==> config.mk <==
export PLATFORM = asap7
export DESIGN_NAME = mmio_uart_tx_flat
export DESIGN_NICKNAME = d
export VERILOG_FILES = /design/src/rtl/mmio_uart_tx_if.sv /design/src/rtl/mmio_uart_tx.sv /design/src/flat_wrapper.sv
export SDC_FILE = /design/constraint.sdc
export NUM_CORES = 1
export LEC_CHECK = 0
export ABC_CLOCK_PERIOD_IN_PS = 880
export BUFFER_PORTS_ARGS = -buffer_cell BUFx2_ASAP7_75t_R
export CORE_UTILIZATION = 45
export CORNER = WC
export CTS_CLUSTER_SIZE = 24
export DETAILED_ROUTE_END_ITERATION = 10
export GPL_TIMING_DRIVEN = 0
export PLACE_DENSITY = 0.73
export SLEW_MARGIN = 5
export SYNTH_ARGS = -nofsm -noshare
export SYNTH_HDL_FRONTEND = slang
export SYNTH_SLANG_ARGS = --single-unit
==> constraint.sdc <==
# times in ps, capacitances in fF
create_clock -name clk -period 880 [get_ports clk]
set_input_delay 44 -clock clk [delete_from_list [all_inputs] [get_ports clk]]
set_output_delay 44 -clock clk [all_outputs]
set_load 2 [all_outputs]
==> src/rtl/mmio_uart_tx_if.sv <==
// mmio_uart_tx_if
//   Data-bus bundle between the RV32 core (master) and the memory-mapped
//   UART transmitter (slave).
//   mem_addr   : bus byte address
//   mem_wdata  : write data, only [7:0] is consumed by the UART
//   m_write_en : one-cycle write strobe
//   m_read_en  : one-cycle read strobe
//   mem_rdata  : registered read data returned by the slave
interface mmio_uart_tx_if;
  logic [31:0] mem_addr;
  logic [31:0] mem_wdata;
  logic        m_write_en;
  logic        m_read_en;
  logic [31:0] mem_rdata;

  modport master (
    output mem_addr, mem_wdata, m_write_en, m_read_en,
    input  mem_rdata
  );

  modport slave (
    input  mem_addr, mem_wdata, m_write_en, m_read_en,
    output mem_rdata
  );
endinterface

==> src/rtl/mmio_uart_tx.sv <==
// mmio_uart_tx
//   Memory-mapped byte-output peripheral. CPU writes to ADDR_DATA are queued
//   in a DEPTH-entry FIFO and serialised as 8N1 frames on tx (CLK_DIV clocks
//   per bit). ADDR_STAT reads return {27'b0, ovf, full, empty, busy,
//   frame_active} and clear the sticky overflow flag.
//
// Ports
//   clk         : single clock
//   rst         : asynchronous active-high reset
//   bus         : mmio_uart_tx_if.slave (address, write data, strobes, rdata)
//   out_byte    : byte being launched, held until the next launch
//   out_byte_en : one-cycle launch strobe
//   tx          : UART serial output, idle high
//   busy        : FIFO non-empty or frame in progress
//
// Configuration
//   OUT_BYTE_TAP_EN : when defined, out_byte/out_byte_en drive the
//                     logic-analyzer tap; when undefined both are tied low.
module mmio_uart_tx #(
  parameter logic [31:0] ADDR_DATA = 32'h8000_0000,
  parameter logic [31:0] ADDR_STAT = 32'h8000_0004,
  parameter int unsigned DEPTH     = 16,
  parameter int unsigned CLK_DIV   = 234
) (
  input  logic               clk,
  input  logic               rst,
  mmio_uart_tx_if.slave      bus,
  output logic [7:0]         out_byte,
  output logic               out_byte_en,
  output logic               tx,
  output logic               busy
);

  localparam int unsigned PW = $clog2(DEPTH);
  localparam int unsigned BW = $clog2(CLK_DIV);

  localparam logic [PW:0]   CNT_ZERO  = (PW+1)'(0);
  localparam logic [PW:0]   CNT_ONE   = (PW+1)'(1);
  localparam logic [PW:0]   CNT_FULL  = (PW+1)'(DEPTH);
  localparam logic [PW-1:0] PTR_ONE   = PW'(1);
  localparam logic [BW-1:0] BAUD_ZERO = BW'(0);
  localparam logic [BW-1:0] BAUD_ONE  = BW'(1);
  localparam logic [BW-1:0] BAUD_LAST = BW'(CLK_DIV - 1);

  typedef enum logic [1:0] {
    S_IDLE  = 2'd0,
    S_START = 2'd1,
    S_DATA  = 2'd2,
    S_STOP  = 2'd3
  } state_e;

  state_e          state_q, state_d;
  logic [BW-1:0]   baud_q, baud_d;
  logic [2:0]      bit_q, bit_d;
  logic [7:0]      shift_q, shift_d;
  logic            tx_q, tx_d;
  logic            busy_q, busy_d;
  logic            ovf_q, ovf_d;
  logic [31:0]     rdata_q, rdata_d;
  logic [PW-1:0]   wr_ptr_q, wr_ptr_d;
  logic [PW-1:0]   rd_ptr_q, rd_ptr_d;
  logic [PW:0]     count_q, count_d;
  logic [7:0]      mem_q [DEPTH];

  logic            wr_hit_s;
  logic            stat_hit_s;
  logic            pop_s;
  logic            push_s;
  logic            ovf_evt_s;
  logic            baud_done_s;
  logic            frame_active_s;
  logic            full_s;
  logic            empty_s;
  logic [31:0]     status_s;
  logic            unused_wdata_s;

  assign unused_wdata_s = ^bus.mem_wdata[31:8];

  assign wr_hit_s       = bus.m_write_en && (bus.mem_addr == ADDR_DATA);
  assign stat_hit_s     = bus.m_read_en && (bus.mem_addr == ADDR_STAT);
  assign full_s         = (count_q == CNT_FULL);
  assign empty_s        = (count_q == CNT_ZERO);
  assign frame_active_s = (state_q != S_IDLE);
  assign pop_s          = (state_q == S_IDLE) && !empty_s;
  // A full FIFO still accepts the write when the head leaves in the same cycle.
  assign push_s         = wr_hit_s && (!full_s || pop_s);
  assign ovf_evt_s      = wr_hit_s && !push_s;
  assign baud_done_s    = (baud_q == BAUD_LAST);
  assign status_s       = {27'd0, ovf_q, full_s, empty_s, busy_q, frame_active_s};

  // FIFO pointer and occupancy next-state
  always_comb begin
    wr_ptr_d = wr_ptr_q;
    rd_ptr_d = rd_ptr_q;
    count_d  = count_q;
    if (push_s) begin
      wr_ptr_d = wr_ptr_q + PTR_ONE;
    end else begin
      wr_ptr_d = wr_ptr_q;
    end
    if (pop_s) begin
      rd_ptr_d = rd_ptr_q + PTR_ONE;
    end else begin
      rd_ptr_d = rd_ptr_q;
    end
    case ({push_s, pop_s})
      2'b10:   count_d = count_q + CNT_ONE;
      2'b01:   count_d = count_q - CNT_ONE;
      default: count_d = count_q;
    endcase
  end

  // Transmit FSM next-state, baud counter and shift register
  always_comb begin
    state_d = state_q;
    baud_d  = baud_q;
    bit_d   = bit_q;
    shift_d = shift_q;
    case (state_q)
      S_IDLE: begin
        if (pop_s) begin
          shift_d = mem_q[rd_ptr_q];
          baud_d  = BAUD_ZERO;
          state_d = S_START;
        end else begin
          state_d = S_IDLE;
        end
      end
      S_START: begin
        if (baud_done_s) begin
          baud_d  = BAUD_ZERO;
          bit_d   = 3'd0;
          state_d = S_DATA;
        end else begin
          baud_d  = baud_q + BAUD_ONE;
        end
      end
      S_DATA: begin
        if (baud_done_s) begin
          baud_d  = BAUD_ZERO;
          shift_d = {1'b0, shift_q[7:1]};
          if (bit_q == 3'd7) begin
            state_d = S_STOP;
          end else begin
            bit_d = bit_q + 3'd1;
          end
        end else begin
          baud_d = baud_q + BAUD_ONE;
        end
      end
      S_STOP: begin
        if (baud_done_s) begin
          baud_d  = BAUD_ZERO;
          state_d = S_IDLE;
        end else begin
          baud_d  = baud_q + BAUD_ONE;
        end
      end
      default: begin
        baud_d  = BAUD_ZERO;
        state_d = S_IDLE;
      end
    endcase
  end

  // Registered line level follows the state being entered, so tx changes
  // on the same edge as the state register.
  always_comb begin
    case (state_d)
      S_START: tx_d = 1'b0;
      S_DATA:  tx_d = shift_d[0];
      default: tx_d = 1'b1;
    endcase
    busy_d = (state_d != S_IDLE) || (count_d != CNT_ZERO);
  end

  // Bus read data and sticky overflow next-state
  always_comb begin
    rdata_d = rdata_q;
    ovf_d   = ovf_q;
    if (bus.m_read_en) begin
      rdata_d = stat_hit_s ? status_s : 32'd0;
    end else begin
      rdata_d = rdata_q;
    end
    // An overflow in the clearing cycle wins over the clear.
    if (ovf_evt_s) begin
      ovf_d = 1'b1;
    end else if (stat_hit_s) begin
      ovf_d = 1'b0;
    end else begin
      ovf_d = ovf_q;
    end
  end

  // Control state registers
  always_ff @(posedge clk or posedge rst) begin
    if (rst) begin
      state_q  <= S_IDLE;
      baud_q   <= BAUD_ZERO;
      bit_q    <= 3'd0;
      shift_q  <= 8'd0;
      tx_q     <= 1'b1;
      busy_q   <= 1'b0;
      ovf_q    <= 1'b0;
      rdata_q  <= 32'd0;
      wr_ptr_q <= PW'(0);
      rd_ptr_q <= PW'(0);
      count_q  <= CNT_ZERO;
    end else begin
      state_q  <= state_d;
      baud_q   <= baud_d;
      bit_q    <= bit_d;
      shift_q  <= shift_d;
      tx_q     <= tx_d;
      busy_q   <= busy_d;
      ovf_q    <= ovf_d;
      rdata_q  <= rdata_d;
      wr_ptr_q <= wr_ptr_d;
      rd_ptr_q <= rd_ptr_d;
      count_q  <= count_d;
    end
  end

  // FIFO storage; contents are don't-care once the pointers are reset
  always_ff @(posedge clk) begin
    if (push_s) begin
      mem_q[wr_ptr_q] <= bus.mem_wdata[7:0];
    end
  end

`ifdef OUT_BYTE_TAP_EN
  logic       launch_d;
  logic [7:0] head_s;
  logic       out_byte_en_q;
  logic [7:0] out_byte_q;

  // The strobe is registered one cycle early: it is raised for the IDLE
  // cycle in which the head will be popped. When the FIFO is empty the
  // head can only be the byte being written right now.
  assign launch_d = (state_d == S_IDLE) && (count_d != CNT_ZERO);
  assign head_s   = empty_s ? bus.mem_wdata[7:0] : mem_q[rd_ptr_q];

  // Launch tap registers
  always_ff @(posedge clk or posedge rst) begin
    if (rst) begin
      out_byte_en_q <= 1'b0;
      out_byte_q    <= 8'd0;
    end else begin
      out_byte_en_q <= launch_d;
      if (launch_d) begin
        out_byte_q <= head_s;
      end
    end
  end

  assign out_byte_en = out_byte_en_q;
  assign out_byte    = out_byte_q;
`else
  assign out_byte_en = 1'b0;
  assign out_byte    = 8'd0;
`endif

  assign tx            = tx_q;
  assign busy          = busy_q;
  assign bus.mem_rdata = rdata_q;

endmodule

==> src/flat_wrapper.sv <==
// flat-port wrapper written by rule: the top's interface ports become plain ports
module mmio_uart_tx_flat 
#(
  parameter logic [31:0] ADDR_DATA = 32'h8000_0000,
  parameter logic [31:0] ADDR_STAT = 32'h8000_0004,
  parameter int unsigned DEPTH     = 16,
  parameter int unsigned CLK_DIV   = 234
)
  (clk, rst, out_byte, out_byte_en, tx, busy, bus_mem_addr, bus_mem_wdata, bus_m_write_en, bus_m_read_en, bus_mem_rdata);
  mmio_uart_tx_if bus_i ();
  input  logic clk;
  input  logic rst;
  output logic [7:0] out_byte;
  output logic out_byte_en;
  output logic tx;
  output logic busy;
  input wire logic [$bits(bus_i.mem_addr)-1:0] bus_mem_addr;
  input wire logic [$bits(bus_i.mem_wdata)-1:0] bus_mem_wdata;
  input wire logic [$bits(bus_i.m_write_en)-1:0] bus_m_write_en;
  input wire logic [$bits(bus_i.m_read_en)-1:0] bus_m_read_en;
  output wire logic [$bits(bus_i.mem_rdata)-1:0] bus_mem_rdata;
  assign bus_i.mem_addr = bus_mem_addr;
  assign bus_i.mem_wdata = bus_mem_wdata;
  assign bus_i.m_write_en = bus_m_write_en;
  assign bus_i.m_read_en = bus_m_read_en;
  assign bus_mem_rdata = bus_i.mem_rdata;
  mmio_uart_tx #(.ADDR_DATA(ADDR_DATA), .ADDR_STAT(ADDR_STAT), .DEPTH(DEPTH), .CLK_DIV(CLK_DIV)) u_core (.clk(clk), .rst(rst), .bus(bus_i), .out_byte(out_byte), .out_byte_en(out_byte_en), .tx(tx), .busy(busy));
endmodule
Word level (Yosys, flattened, before mapping)
Memory sizes are Yosys's and may differ from the RTL's.
Index checks and enable logic that the tools add are counted.
Cells by class
  add/sub/neg operators: 6
  multipliers: 0
  divide/modulo/power cells: 0
  order comparisons: 0
  equality and inequality tests: 16
  shifts and indexed selects: 0
  mux-type cells: 23
  bitwise logic cells: 0
  reductions and logical operators: 21
Operator list (number)
  == test 32 bit (second input constant): 2
  2-to-1 mux 8 bit: 4
  case mux 8 bit (2 select lines): 2
  case mux 5 bit (2 select lines): 1
  nonzero test 2 bit: 5
  2-to-1 mux 3 bit: 3
  adder 4 x 1 -> 4 bit (second input constant): 2
  adder 8 x 1 -> 8 bit (second input constant): 1
  == test 2 bit (second input constant): 4
  == test 8 bit (second input constant): 1
  2-to-1 mux 2 bit: 4
  case mux 2 bit (4 select lines): 1
  == test 2 x 1 -> 1 bit (second input constant): 3
  != test 2 x 1 -> 1 bit (second input constant): 3
  case mux 3 bit (2 select lines): 1
  adder 5 x 1 -> 5 bit (second input constant): 1
  == test 5 bit (second input constant): 1
  logical AND 1 bit: 5
  logical NOT 5 bit: 1
  2-to-1 mux 1 bit: 5
  2-to-1 mux 5 bit: 1
  nonzero test 5 bit: 1
  subtractor 5 x 1 -> 5 bit (second input constant): 1
  AND reduction 4 bit: 1
  9 further kinds: 12
Word-level totals
  register bits after elaboration: 69
  latch bits: 0
  bits in writable memories: 128
  memory bits (read-only): 0
  bits of input ports: 68
  output and inout port bits: 43
  memories kept: 1
Memory list
  u_core.mem_q: words 16, bits a word 8, read ports 1, clocked after memory_dff 0, write ports 1, RTL line mmio_uart_tx.sv:63  | logic [7:0] mem_q [DEPTH];

Depth between registers and ports, before layout
Gate-level depths: netlist of run 1.
  word-level depth: 9
  gate-level depth with buffers: 12

Least setup slack after synthesis of run 1
No wires, ideal clock.
  path type: register to register
  from: register u_core.count_q[2]
  to: register u_core.busy_q, in the netlist u_core.busy
  setup time: 14.4 ps
  arrival time: 568.4 ps
  required time: 865.6 ps
  slack: 297.1 ps
  stages on the path, launching flop included: 11
  path buffers: 0
  period minus slack after synthesis: 582.9 ps
  cells stage by stage: DFFASRHQNx1 -> AND4x1 -> AO21x1 -> AO21x1 -> INVx2 -> FAx1 -> INVx1 -> FAx1 -> AND3x1 -> AOI21x1 -> OR5x1
Between the ends
  cells in the longest elaborated chain, start to end: 9
Ends and longest elaborated chain
  start: declaration: RTL line mmio_uart_tx.sv:62  | logic [PW:0] count_q, count_d;
  start signal: assignment: RTL line mmio_uart_tx.sv:221  | count_q <= count_d;
  logical NOT 5 bit: RTL line mmio_uart_tx.sv:82  | assign empty_s = (count_q == CNT_ZERO);
  logical NOT 1 bit: RTL line mmio_uart_tx.sv:84  | assign pop_s = (state_q == S_IDLE) && !empty_s;
  logical AND 1 bit: RTL line mmio_uart_tx.sv:84
  logical OR 1 bit: RTL line mmio_uart_tx.sv:86  | assign push_s = wr_hit_s && (!full_s || pop_s);
  logical AND 1 bit: RTL line mmio_uart_tx.sv:86
  == test 2 x 1 -> 1 bit / == test 2 bit (equally long branches): RTL line mmio_uart_tx.sv:106  | case ({push_s, pop_s})
  case mux 5 bit (2 select lines): RTL line mmio_uart_tx.sv:106
  nonzero test 5 bit: RTL line mmio_uart_tx.sv:174  | busy_d = (state_d != S_IDLE) || (count_d != CNT_ZERO);
  logical OR 1 bit (*): RTL line mmio_uart_tx.sv:174
  named net u_core.busy_d: RTL line mmio_uart_tx.sv:57  | logic busy_q, busy_d;
  end signal: assignment: RTL line mmio_uart_tx.sv:216  | busy_q <= busy_d;
  end: declaration: RTL line mmio_uart_tx.sv:57
The timed path passes the listed nets; every way through them passes the cells marked *.
A chain may end at the register's enable or synchronous reset.

Final worst setup path of run 1
  from: register u_core.state_q[0]
  to: register u_core.busy_q, in the netlist u_core.busy
Between the ends
  cells in the longest elaborated chain, start to end: 8
Ends and longest elaborated chain
  start: declaration: RTL line mmio_uart_tx.sv:52  | state_e state_q, state_d;
  start signal: assignment: RTL line mmio_uart_tx.sv:211  | state_q <= state_d;
  logical NOT 2 bit: RTL line mmio_uart_tx.sv:84, mmio_uart_tx.sv:119
  logical AND 1 bit: RTL line mmio_uart_tx.sv:84
  logical OR 1 bit: RTL line mmio_uart_tx.sv:86
  logical AND 1 bit: RTL line mmio_uart_tx.sv:86
  == test 2 x 1 -> 1 bit / == test 2 bit (equally long branches): RTL line mmio_uart_tx.sv:106
  case mux 5 bit (2 select lines): RTL line mmio_uart_tx.sv:106
  nonzero test 5 bit: RTL line mmio_uart_tx.sv:174
  logical OR 1 bit (*): RTL line mmio_uart_tx.sv:174
  named net u_core.busy_d: RTL line mmio_uart_tx.sv:57
Marked as above.

==> results.txt, run 1 <==
* Worst min-delay path class: in -> reg
* Sort of element at the end of the critical path: flop
- Clock-pin slew was measured on the worst setup and hold paths at 28 ps.
- At the pin with the least slew margin, the transition time is 112 ps.
- For the finished layout, the period the worst path requires is 658 ps.
- Setup slack closes at 222 ps.
- Core Region: 274 um2
- Final weighted congestion of routability-driven global placement: 0.583
- The complex-gate fraction of the synthesized area is 0.211.
* Basic-gate share of the synthesized area counting and, or, nand and nor cells: 0.243
* Number of remaining DRC errors: 0
- Number of buffers created by CTS: 17
- The first global-routing pass estimated 4200 um of wire.
- Slowest cell on the critical path: DFFASRHQNx1_ASAP7_75t_R
- Of the cells placed in the final design, the portion with a size suffix greater than 1 is 0.313.
* DPL Wire Length: 1950 um
- Walking the worst path, the cells encountered are NAND2x1 -> AO21x1 -> AO21x1 -> INVx2 -> FAx1 -> INVx1 -> FAx1 -> AND3x1 -> AOI21x1 -> OR5x1.
- Highest attainable clock frequency: 1520 MHz
- Leading cell types by total area after synthesis: DFFHQNx1_ASAP7_75t_R, DFFASRHQNx1_ASAP7_75t_R, AO21x1_ASAP7_75t_R
- VDD sags by at most 2.43 mV.
- The floorplan has 61 rows.
- Number of violations of the max-capacitance limit: 0
- M2 layer wirelength in the final routing: 998 um
* Overall Global Routing Usage: 0.0963
- Synth-to-Final Area Change: 16.5%
- Clock tree from TritonCTS: built
* TritonCTS sink count: 170
- Prevailing post-synth register cell: DFFHQNx1_ASAP7_75t_R
- The root buffer cell chosen for the clock tree is BUFx4_ASAP7_75t_R.
- Summed over all cells, the static leakage comes to 1920 nW.
* Clock tree buffer depth: 2
* Number of setup violations in the final report: 0
- M4 wire len: 256 um
- The largest single stage delay on the critical path is 118 ps.
- Routed wire per std cell: 2.12 um
- From left edge to right edge, the die measures 18.7 um.
- Xor-xnor portion of the synthesized cell area: 0.0142
- Tightest slew margin relative to the limit: 0.649
- Buffers on Ports: 50
* Antenna cell count: 0
- Post-synthesis instance area: 125 um2
- Element type at the critical path start: flop
- Number of nets in the finished design: 1228
- In this run the power density over the cells is 2440 nW/um2.
* Cell types with the highest counts after synthesis: DFFHQNx1_ASAP7_75t_R, AO21x1_ASAP7_75t_R, NOR2x1_ASAP7_75t_R, INVx1_ASAP7_75t_R, NAND2x1_ASAP7_75t_R
- Entering global routing, the biggest net connects 21 pins.
* Height of the die: 18.7 um
- Total Routed Length: 2740 um
- Once the clock tree was built, the setup fixing pass inserted 0 buffers.
- Of the total synthesized cell area, the portion taken by full adders, half adders and majority gates is 0.00327.
- Wire segments on M3 add up to 1400 um in the final route.
- Required time of the critical path: 995 ps
- The run finished with clean final reports.
- The number of different library cells used by synthesis comes to 36.
* Vias: 9025
- Resized cells post-CTS: 0
* Synth Instances: 985
* Number of global-route vias before repair: 8401
- Post-synth ARST share: 0.247
* Hold bufs inserted after CTS: 26
- The first TritonRoute pass finished after 4 iterations.
- Most frequent cell after synthesis: DFFHQNx1_ASAP7_75t_R
* Post-synthesis average cell area: 0.127 um2
* Number of top-level pins: 111
- Final Util: 0.532
- After global routing the overflow that remains totals 0.
- Yosys warns: 1
- Cell taking the most area after synthesis: DFFHQNx1_ASAP7_75t_R
* Initial core utilization: 0.456
* Flip-flop and latch count after synthesis: 170
- Path type of the worst setup path: reg -> reg
* First DRT Iteration DRCs: 244
* Die Footprint: 348 um2
- Main combinational cell family by area after synthesis: simple AND/OR/NAND/NOR gates
* Final clock skew: 13.7 ps
- Total negative slack: 0 ps
- The final number of hold-violating endpoints is 0.
- At the placement stage, the worst setup path has a slack of 232 ps.
* Source-to-sink clock delay at the later pin of the worst-skew pair: 132 ps
- Of the post-synthesis cell area, the dominant cell type holds 0.299.
- At the worst endpoint, the arrival time is 773 ps.
- The detail route stage leaves a number of antenna-violating nets equal to 0.
* Depth of the CTS H-tree: 4
- Post-synthesis sequential area ratio: 0.426
- Ratio of final minimum period to clock period: 0.748
- Max Fanout on Critical Path: 9
- Number of vias per cell: 6.98
- Filler cell count: 1383
* Slew Viols, Final: 0
- Unrepaired setup endpoints after global routing: false
==> final cells by class <==
class | instances | area [um2] | share of cell area
Timing Repair Buffer | 78 | 6.07 | 0.0416
Sequential cell | 170 | 53.2 | 0.366
Tie cell | 78 | 3.41 | 0.0234
Inverter | 108 | 4.75 | 0.0326
Multi-Input combinational cell | 605 | 58.8 | 0.404
Buffer | 100 | 8.06 | 0.0554
Clock buffer | 20 | 4.36 | 0.0299
Clock inverter | 12 | 3.32 | 0.0228
Tap cell | 122 | 3.56 | 0.0244
==> final timing paths <==
check / start / end / slack, ps / cells past startpoint
setup / recovery: u_core.state_q[0] / u_core.busy / 222 / 10
hold / removal: bus_mem_addr[2] / u_core.bus.mem_rdata[0] / 9 / 4
setup reg to reg: u_core.state_q[0] / u_core.busy / 222 / 10
hold reg to reg: u_core.bit_q[2] / u_core.bit_q[2] / 94 / 1
max in group asynchronous: rst / u_core.shift_q[1] / 779 / 7
min in group asynchronous: rst / u_core.count_q[2] / 26 / 6
==> cell usage in the layout (no fill, tap or decap), types with 4 or more instances in the layout <==
cell and count:
NOR2x1_ASAP7_75t_R 109, OA211x2_ASAP7_75t_R 64, DFFASRHQNx1_ASAP7_75t_R 42, XNOR2x2_ASAP7_75t_R 10, OA21x2_ASAP7_75t_R 52, INVx1_ASAP7_75t_R 106
OR5x1_ASAP7_75t_R 4, DFFHQNx1_ASAP7_75t_R 128, OAI21x1_ASAP7_75t_R 8, NAND2x1_ASAP7_75t_R 105, BUFx3_ASAP7_75t_R 10, AO221x1_ASAP7_75t_R 6
OR3x1_ASAP7_75t_R 43, BUFx10_ASAP7_75t_R 16, AND2x2_ASAP7_75t_R 8, NOR2x2_ASAP7_75t_R 8, BUFx6f_ASAP7_75t_R 8, AND3x1_ASAP7_75t_R 26
OR4x1_ASAP7_75t_R 12, AO22x1_ASAP7_75t_R 5, BUFx2_ASAP7_75t_R 157, TIEHIx1_ASAP7_75t_R 42, AO21x1_ASAP7_75t_R 115, TIELOx1_ASAP7_75t_R 36
OR2x2_ASAP7_75t_R 10
==> report_power, final <==
group	internal (mW)	leakage (nW)	switching [mW]
registers	0.165	526	0.000000000161
clock network	0.0919	120	0.0822
logic	0.00584	1270	0.00832
total	0.263	1920	0.0905
==> sequential cells by signal (all words and copies together), names as in the netlist <==
register	count
u_core.rd_ptr_q	4
u_core.bit_q	3
u_core.mem_q	128
u_core.baud_q	8
u_core.shift_q	8
u_core.wr_ptr_q	4
u_core.ovf_q	1
u_core.busy	1
u_core.bus.mem_rdata	5
u_core.count_q	5
u_core.state_q	2
u_core.tx	1
==> routing by layer <==
metal / vias up / GRT usage / part of all wire
M7: - / 0 / 0
M6: 0 / 0 / 0.00073
M5: 2 / 0.0212 / 0.030
M4: 84 / 0.0256 / 0.093
M3: 499 / 0.206 / 0.51
M2: 4952 / 0.216 / 0.36
M1: 3488 / - / -
==> stage by stage <==
stage	instances	hold slack [ps]	power [mW]	area (um2)
after detailed placement	1235	59.1	0.185	136
after floorplan	1061	56.7	0.180	128
final	1293	8.91	0.355	146
after CTS	1293	5.00	0.355	146
after global routing	1293	2.03	0.362	146
after global placement	1233	92.7	0.184	136
==> cells by family (layout without fill, tap and decap cells) <==
family	count (synthesis)	count (layout)
xor+xnor	11	11
other cells	2	78
buf+inv	208	318
simple gates	334	334
fa+ha+maj	2	2
flops	170	170
compound gates	258	258
==> worst max-delay path, delay by kind of cell, from the launching register on <==
kind / cells / cell delay, ps
compound gates: 3 / 119
fa+ha+maj: 2 / 140
buf+inv: 2 / 61
flops: 1 / 118
simple gates: 3 / 204
(Power assumes the default switching activity.)
==> run 2: changes to the inputs <==
--- a/config.mk
+++ b/config.mk
@@ -5,14 +5,14 @@
 export SDC_FILE = /design/constraint.sdc
 export NUM_CORES = 1
 export LEC_CHECK = 0
-export ABC_CLOCK_PERIOD_IN_PS = 880
+export ABC_CLOCK_PERIOD_IN_PS = 550
 export BUFFER_PORTS_ARGS = -buffer_cell BUFx2_ASAP7_75t_R
 export CORE_UTILIZATION = 45
 export CORNER = WC
 export CTS_CLUSTER_SIZE = 24
 export DETAILED_ROUTE_END_ITERATION = 10
 export GPL_TIMING_DRIVEN = 0
-export PLACE_DENSITY = 0.73
+export PLACE_DENSITY = 0.75
 export SLEW_MARGIN = 5
 export SYNTH_ARGS = -nofsm -noshare
 export SYNTH_HDL_FRONTEND = slang
==> constraint.sdc (replaced) <==
# times in ps, capacitances in fF
create_clock -name clk -period 550 [get_ports clk]
set_input_delay 27.5 -clock clk [delete_from_list [all_inputs] [get_ports clk]]
set_output_delay 27.5 -clock clk [all_outputs]
set_load 2 [all_outputs]
==> run 2 against run 1 <==
Core utilization up 0.42 points. Critical endpoint unchanged. Clock skew decreased by 3.3 ps. Design area rose by 0.79%. Highest routed layer is now M5. Routed wire length decreased by 0.15%. Global-route usage decreased by 0.069 points. Sequential share of layout area shrank 0.29 points. Flip-flop and latch count is the same. Combinational power grew 58%. Power rose by 54%. Critical path depth rose by 1. Register-to-register slack got worse by 220 ps.
==> results.txt, run 2 (synthesis results as in run 1) <==
- The total of buffers placed on input and output ports came to 50 (unchanged).
- Synth-to-Final Area Change: 17.4%
* Path type of the worst setup path: reg -> reg
- The worst reg2reg path depth is 11 (+1).
* Data arrival time of the critical path: 670 ps (-103 ps)
* Final weighted congestion of routability-driven global placement: 0.590 (+1.2%)
- Series of cell instances along the critical path: AND4x2 -> AO21x2 -> AO21x1 -> INVx2 -> FAx1 -> INVx1 -> FAx1 -> NOR2x1 -> AO22x1 -> XNOR2x2 -> OR5x1
- Status: finished clean
- Number of global-route vias before repair: 8320 (-0.96%)
- Ranked by flip-flop count, first place goes to u_core.mem_q.
* First DRT Iteration DRCs: 235 (-3.7%)
- Number of nets in the finished design: 1248 (+1.6%)
* Routed wire per std cell: 2.08 um (-1.7%)
* Number of vias per cell: 6.84 (-2.0%)
* Number of search-and-repair iterations in the first detailed-routing pass: 4 (unchanged)
- Clock Pin Slew Worst Setup and Hold Paths: 30 ps (about the same)
- Power density relative to cell area: 3720 nW/um2 (+53%)
* Clock tree buffer depth: 2 (unchanged)
- Hold-critical path depth: 4 (unchanged)
- The final setup slack of the worst path is 3.12 ps (-219 ps).
- Max Fanout on Critical Path: 4 (-5)
- The slack of the worst reg-to-reg path was 3 ps (-219 ps).
- Height of the die: 18.7 um (unchanged)
- Among cell families on the critical path, the largest total delay comes from simple AND/OR/NAND/NOR gates.
* Number of buffers created by CTS: 17 (unchanged)
- The transition time at the pin with the least slew margin came to 108 ps (-4.37 ps).
* Depth of the CTS H-tree: 4 (unchanged)
* Largest registers ranked by flip-flop count: u_core.mem_q (128), u_core.baud_q (8), u_core.shift_q (8)
* RR Endpoint: u_core.busy
* Ratio of final minimum period to clock period: 0.994 (+0.246)
- Placement-stage worst setup slack: -85.6 ps (-317 ps)
* Required time of the critical path: 673 ps (-322 ps)
* Sort of element at the end of the critical path: flop
- The final global-route overflow total was 0 (unchanged).
- The total number of vias came to 8977 (-0.53%).
- The peak ir drop on the vdd network came to 3.36 mV (+38%).
- The total clock sinks is 170 (unchanged).
- The worst hold path terminates at u_core.mem_q[6][6].
* Highest attainable clock frequency: 1830 MHz (+20%)
- The width of the chip was 18.7 um (unchanged).
* Worst min-delay path class: in -> reg
* Buf/Inv on CP: 2 (unchanged)
- Worst r2r src: u_core.count_q[1]
- Source-to-sink clock delay at the later pin of the worst-skew pair: 130 ps (-2 ps)
- The fill cell instance count of the final layout came to 1419 (+2.6%).
- The flip-flop count of the largest register, all copies and words added was 128 (unchanged).
- The tree is rooted in a BUFx4_ASAP7_75t_R.
* Largest stage delay, worst path: 93 ps (-25 ps)
* Overall Global Routing Usage: 0.0956 (-0.000690)
- Clock tree from TritonCTS: built
* Cell with the most instances on the worst path: FAx1_ASAP7_75t_R
* Largest net degree at the start of global routing: 20 (-4.8%)
- The count of maximum capacitance violations came to 0 (unchanged).
- The HPWL after detailed placement was 1940 um (-0.33%).
- The effective utilization at floorplan is 0.456 (unchanged).
- Setup repair after global routing could not meet its margin everywhere.
- The final critical delay including setup and external delays is 547 ps (-111 ps).
- Element type at the critical path start: flop
- The maximum clock skew at final layout was 10.5 ps (-3.27 ps).
* Leakage dissipation: 1940 nW (+1.1%)
- Share of layout cells above drive strength 1: 0.328 (+0.0149)
- The floorplan row count is 61 (unchanged).
* Tightest slew margin relative to the limit: 0.662 (+0.0136)
* First-pass GRT wire length: 4180 um (-0.62%)
* Antenna violation net count after detailed routing: 0 (unchanged)
* Most common cell after layout, fill and taps aside: BUFx2_ASAP7_75t_R
- Leading cell types in the layout, fill and taps excluded: BUFx2_ASAP7_75t_R, DFFHQNx1_ASAP7_75t_R, AO21x1_ASAP7_75t_R, NOR2x1_ASAP7_75t_R, INVx1_ASAP7_75t_R
- The number of max-slew violations in the final report came to 0 (unchanged).
* Hold_ws: 5.37 ps (-3.54 ps)
- Total Routed Length: 2740 um (-0.15%)
* Number of setup violations in the final report: 0 (unchanged)
- Core Region: 274 um2 (unchanged)
* Die Footprint: 348 um2 (unchanged)
* Final Hold Vio Count: 0 (unchanged)
* Number of top-level pins: 111 (unchanged)
- Slowest cell on the critical path: DFFASRHQNx1_ASAP7_75t_R
- Number of remaining DRC errors: 0 (unchanged)
- Antenna cell count: 0 (unchanged)
- Min-delay src: bus_mem_wdata[6]
-- run 2: worst max-delay path by stage --
stage	start	to	slack [ps]	cells past startpoint
2_1_floorplan	u_core.count_q[2]	u_core.busy	-29	11
3_3_place_gp	u_core.count_q[2]	u_core.busy	-78	11
3_5_place_dp	u_core.count_q[2]	u_core.busy	-86	10
4_1_cts	u_core.count_q[4]	u_core.busy	-16	9
5_1_grt	u_core.count_q[1]	u_core.busy	-14	11
6_report	u_core.count_q[1]	u_core.busy	3	11
-- run 2: repair_timing --
item | in CTS | in global routing
gates resized for setup | 5 | 0
endpoints found under the setup margin | 39 | 20
hold buffers | 34 | 2
pin swaps | 8 | 5
setup buffers | 10 | 5
hold endpoints to repair | 96 | 7
-- run 2: metal layers --
metal  GRT usage  routed length (um)
M3         0.205                1400
M6             0                   0
M5        0.0227                  94
M7             0                   0
M4        0.0298                 282
M2         0.208                 961
-- run 2: layout make-up --
type	instances	area, um2	share of cell area
multi-input cells	605	59.0	0.402
flip-flops and latches	170	53.2	0.363
repair buffers	103	7.80	0.0531
plain buffers	95	7.74	0.0527
inverters	108	4.75	0.0324
clock inverters	14	3.83	0.0261
well taps	122	3.56	0.0242
clock buffers	18	3.44	0.0234
tie cells	78	3.41	0.0232
-- run 2: tightest hold or removal path, delay by kind of cell --
family | cells | cell delay [ps]
AOI/OAI and AO/OA | 1 | 37
buffers and inverters | 3 | 92
-- run 2: report_power, final --
group          leakage, nW  switching (mW)  total (mW)  internal, mW
logic                 1310          0.0133      0.0244       0.00977
clock network          108           0.136       0.257         0.121
registers              526  0.000000000231       0.264         0.264
-- run 2: per-stage QoR --
stage	util	cells	TNS (ps)	power, mW	cell area [um2]
final	0.536	1313	0	0.546	147
after global routing	0.536	1313	-13.7	0.558	147
after CTS	0.534	1308	-15.6	0.546	146
after detailed placement	0.497	1235	-772	0.294	136
after global placement	0.495	1233	-615	0.294	136
after floorplan	-	1061	-29.2	0.286	128
==> run 3: changes to the inputs <==
--- a/config.mk
+++ b/config.mk
@@ -7,12 +7,13 @@
 export LEC_CHECK = 0
 export ABC_CLOCK_PERIOD_IN_PS = 550
 export BUFFER_PORTS_ARGS = -buffer_cell BUFx2_ASAP7_75t_R
+export CORE_MARGIN = 1
 export CORE_UTILIZATION = 45
 export CORNER = WC
 export CTS_CLUSTER_SIZE = 24
 export DETAILED_ROUTE_END_ITERATION = 10
 export GPL_TIMING_DRIVEN = 0
-export PLACE_DENSITY = 0.75
+export PLACE_DENSITY = 0.76
 export SLEW_MARGIN = 5
 export SYNTH_ARGS = -nofsm -noshare
 export SYNTH_HDL_FRONTEND = slang
==> run 3 against run 2 <==
Die area did not move. Critical path depth did not move. First-iteration DRC count rose by 20%. Highest routed layer unchanged.
==> results.txt, run 3 (synthesis results as in run 1) <==
- The number of vias per cell after detailed routing was 6.81 (-0.39%).
* Slowest cell on the critical path: DFFASRHQNx1_ASAP7_75t_R
- The pre-CTS worst setup slack was -87.9 ps (-2.36 ps).
* Data arrival time of the critical path: 662 ps (-9 ps)
- Highest attainable clock frequency: 1830 MHz (about the same)
* Top delay family on crit path: simple AND/OR/NAND/NOR gates
- Buf/Inv on CP: 3 (+1)
* Largest register by flop count: u_core.mem_q
- Overall Global Routing Usage: 0.0947 (-0.000931)
* Clock tree buffer depth: 2 (unchanged)
- The flip-flop count of the largest register, all copies and words added was 128 (unchanged).
* Root cell of the clock tree: BUFx4_ASAP7_75t_R
- The area of all placed cells without fillers is 147 um2 (+0.14%).
* Tightest slew margin relative to the limit: 0.659 (-0.00324)
- First-pass GRT wire length: 4160 um (-0.34%)
- First DRT Iteration DRCs: 281 (+20%)
- Final Hold Vio Count: 0 (unchanged)
* Depth of the CTS H-tree: 4 (unchanged)
- The final worst-path cycle share came to 0.994 (about the same).
- The worst hold slack after final layout is 7.31 ps (+1.94 ps).
* Site row count: 61 (unchanged)
- Series of cell instances along the critical path: BUFx3 -> NAND2x2 -> AO21x2 -> AO21x1 -> INVx2 -> FAx1 -> INVx1 -> FAx1 -> AND3x1 -> AOI21x1 -> OR5x1
* Final clock skew: 11.2 ps (+0.761 ps)
* Largest stage delay, worst path: 104 ps (+12 ps)
* Initial core utilization: 0.456 (unchanged)
- Final Util: 0.537 (+0.000745)
- The residual antenna-violating net count after detailed routing was 0 (unchanged).
* Cell with the most instances on the worst path: FAx1_ASAP7_75t_R
- Slew Viols, Final: 0 (unchanged)
- The final critical delay including setup and external delays was 547 ps (-0.0559 ps).
- The area of the die is 348 um2 (unchanged).
- The critical path in this run is classified as reg -> reg.
- The peak ir drop on the vdd network came to 2.48 mV (-26%).
- The required time reported for the critical path endpoint was 665 ps (-9 ps).
* Total negative slack: 0 ps (unchanged)
- The total number of vias is 8990 (+0.14%).
* Share of layout cells above drive strength 1: 0.332 (+0.00392)
- The number of global-route vias before repair was 8392 (+0.87%).
* Number of search-and-repair iterations in the first detailed-routing pass: 4 (unchanged)
* Antenna cell count: 0 (unchanged)
* Element type at the critical path start: flop
- The total of buffers placed on input and output ports came to 50 (unchanged).
* Leakage dissipation: 1960 nW (+0.85%)
- Largest net degree at the start of global routing: 20 (unchanged)
- Number of violations of the max-capacitance limit: 0 (unchanged)
* Unrepaired setup endpoints after global routing: true
- Worst Tran Pin Value: 109 ps (+1.04 ps)
- Number of remaining DRC errors: 0 (unchanged)
- The highest net fanout along the worst path came to 3 (-1).
- Number of nets in the finished design: 1255 (+0.56%)
* Most common cell after layout, fill and taps aside: BUFx2_ASAP7_75t_R
- Core Region: 274 um2 (unchanged)
- The average routed wire per standard cell was 2.07 um (-0.86%).
- TritonCTS built the clock tree.
* Status: finished clean
* Gr ovfl total: 0 (unchanged)
- Source-to-sink clock delay at the later pin of the worst-skew pair: 130 ps (about the same)
- In this run the worst hold path is classified as in -> reg.
- The weighted congestion at the end of routability-driven global placement was 0.600 (+1.7%).
* Largest registers ranked by flip-flop count: u_core.mem_q (128), u_core.baud_q (8), u_core.shift_q (8)
- Number of buffers created by CTS: 17 (unchanged)
- The CTS clock-pin slew for the worst setup and hold paths came to 30 ps (about the same).
- In the layout the commonest cells are BUFx2_ASAP7_75t_R, DFFHQNx1_ASAP7_75t_R, AO21x1_ASAP7_75t_R, NOR2x1_ASAP7_75t_R, INVx1_ASAP7_75t_R.
* Number of top-level pins: 111 (unchanged)
* Post-Place Cell Area: 136 um2 (about the same)
- The worst setup path is captured at a flop.
- The total clock sinks was 170 (unchanged).
* Synth-to-Final Area Change: 17.6%
* Chip Width: 18.7 um (unchanged)
- DPL Wire Length: 1930 um (-0.55%)
* Final setup slack of the worst path: 3.18 ps (+0.0559 ps)
- Height of the die: 18.7 um (unchanged)
* Total Routed Length: 2730 um (-0.33%)
* Power density relative to cell area: 3710 nW/um2 (-0.26%)
- The number of setup violations in the final report was 0 (unchanged).
-- run 3: cell count changes in the layout (fill, tap and decap cells not counted), sizes merged --
cell / before / now
INV: 112 / 114
CKINVDC: 10 / 8
BUF: 216 / 223
-- run 3: final timing paths --
path                                        start                  to  slack, ps  cells past startpoint
worst max-delay path            u_core.state_q[1]         u_core.busy          3                     11
worst min-delay path             bus_mem_wdata[0]  u_core.mem_q[6][0]          7                      4
worst max register to register  u_core.state_q[1]         u_core.busy          3                     11
worst min register to register    u_core.bit_q[2]     u_core.bit_q[2]         92                      1
max in group asynchronous                     rst    u_core.baud_q[1]        459                      7
min in group asynchronous                     rst           u_core.tx         10                      6
-- run 3: repair_timing --
action                                  in CTS  in global routing
setup buffers                               13                  7
resized for setup                            4                  5
endpoints found under the setup margin      38                 14
pin swaps                                    5                  5
hold buffers                                32                  5
endpoints found under the hold margin       82                 11
-- run 3: through the flow --
| step | power, mW | instances |
|---|---|---|
| finish | 0.545 | 1320 |
| global route | 0.556 | 1320 |
| CTS | 0.545 | 1310 |
| detailed placement | 0.294 | 1235 |
| global placement | 0.294 | 1233 |
| floorplan | 0.286 | 1061 |
-- run 3: routing by layer --
layer / up-vias / GRT usage / wire [um]
M7: - / 0 / 0
M6: 0 / 0 / 0
M5: 0 / 0.0227 / 98
M4: 89 / 0.0239 / 286
M3: 546 / 0.202 / 1390
M2: 4812 / 0.212 / 955
M1: 3543 / - / -
-- run 3: worst register-to-register path, stage by stage, from the launching register on --
cell	delay [ps]
DFFASRHQNx1_ASAP7_75t_R	104
BUFx3_ASAP7_75t_R	42
NAND2x2_ASAP7_75t_R	16
AO21x2_ASAP7_75t_R	31
AO21x1_ASAP7_75t_R	34
INVx2_ASAP7_75t_R	18
FAx1_ASAP7_75t_R	40
INVx1_ASAP7_75t_R	33
FAx1_ASAP7_75t_R	78
AND3x1_ASAP7_75t_R	50
AOI21x1_ASAP7_75t_R	16
OR5x1_ASAP7_75t_R	73
-- run 3: report_power, final --
group | internal, mW | total, mW | switching (mW) | leakage [nW]
Combinational | 0.00986 | 0.0246 | 0.0135 | 1320
Sequential | 0.264 | 0.264 | 0.000000000227 | 526
Clock | 0.121 | 0.256 | 0.135 | 108
-- run 3: area by class of cell --
class	count	area, um2
fillers	1341	127
multi-input cells	605	59.0
inverters	108	4.75
flip-flops and latches	170	53.2
plain buffers	96	7.87
tie cells	78	3.41
clock buffers	18	3.44
well taps	122	3.56
clock inverters	14	3.44
repair buffers	109	8.24
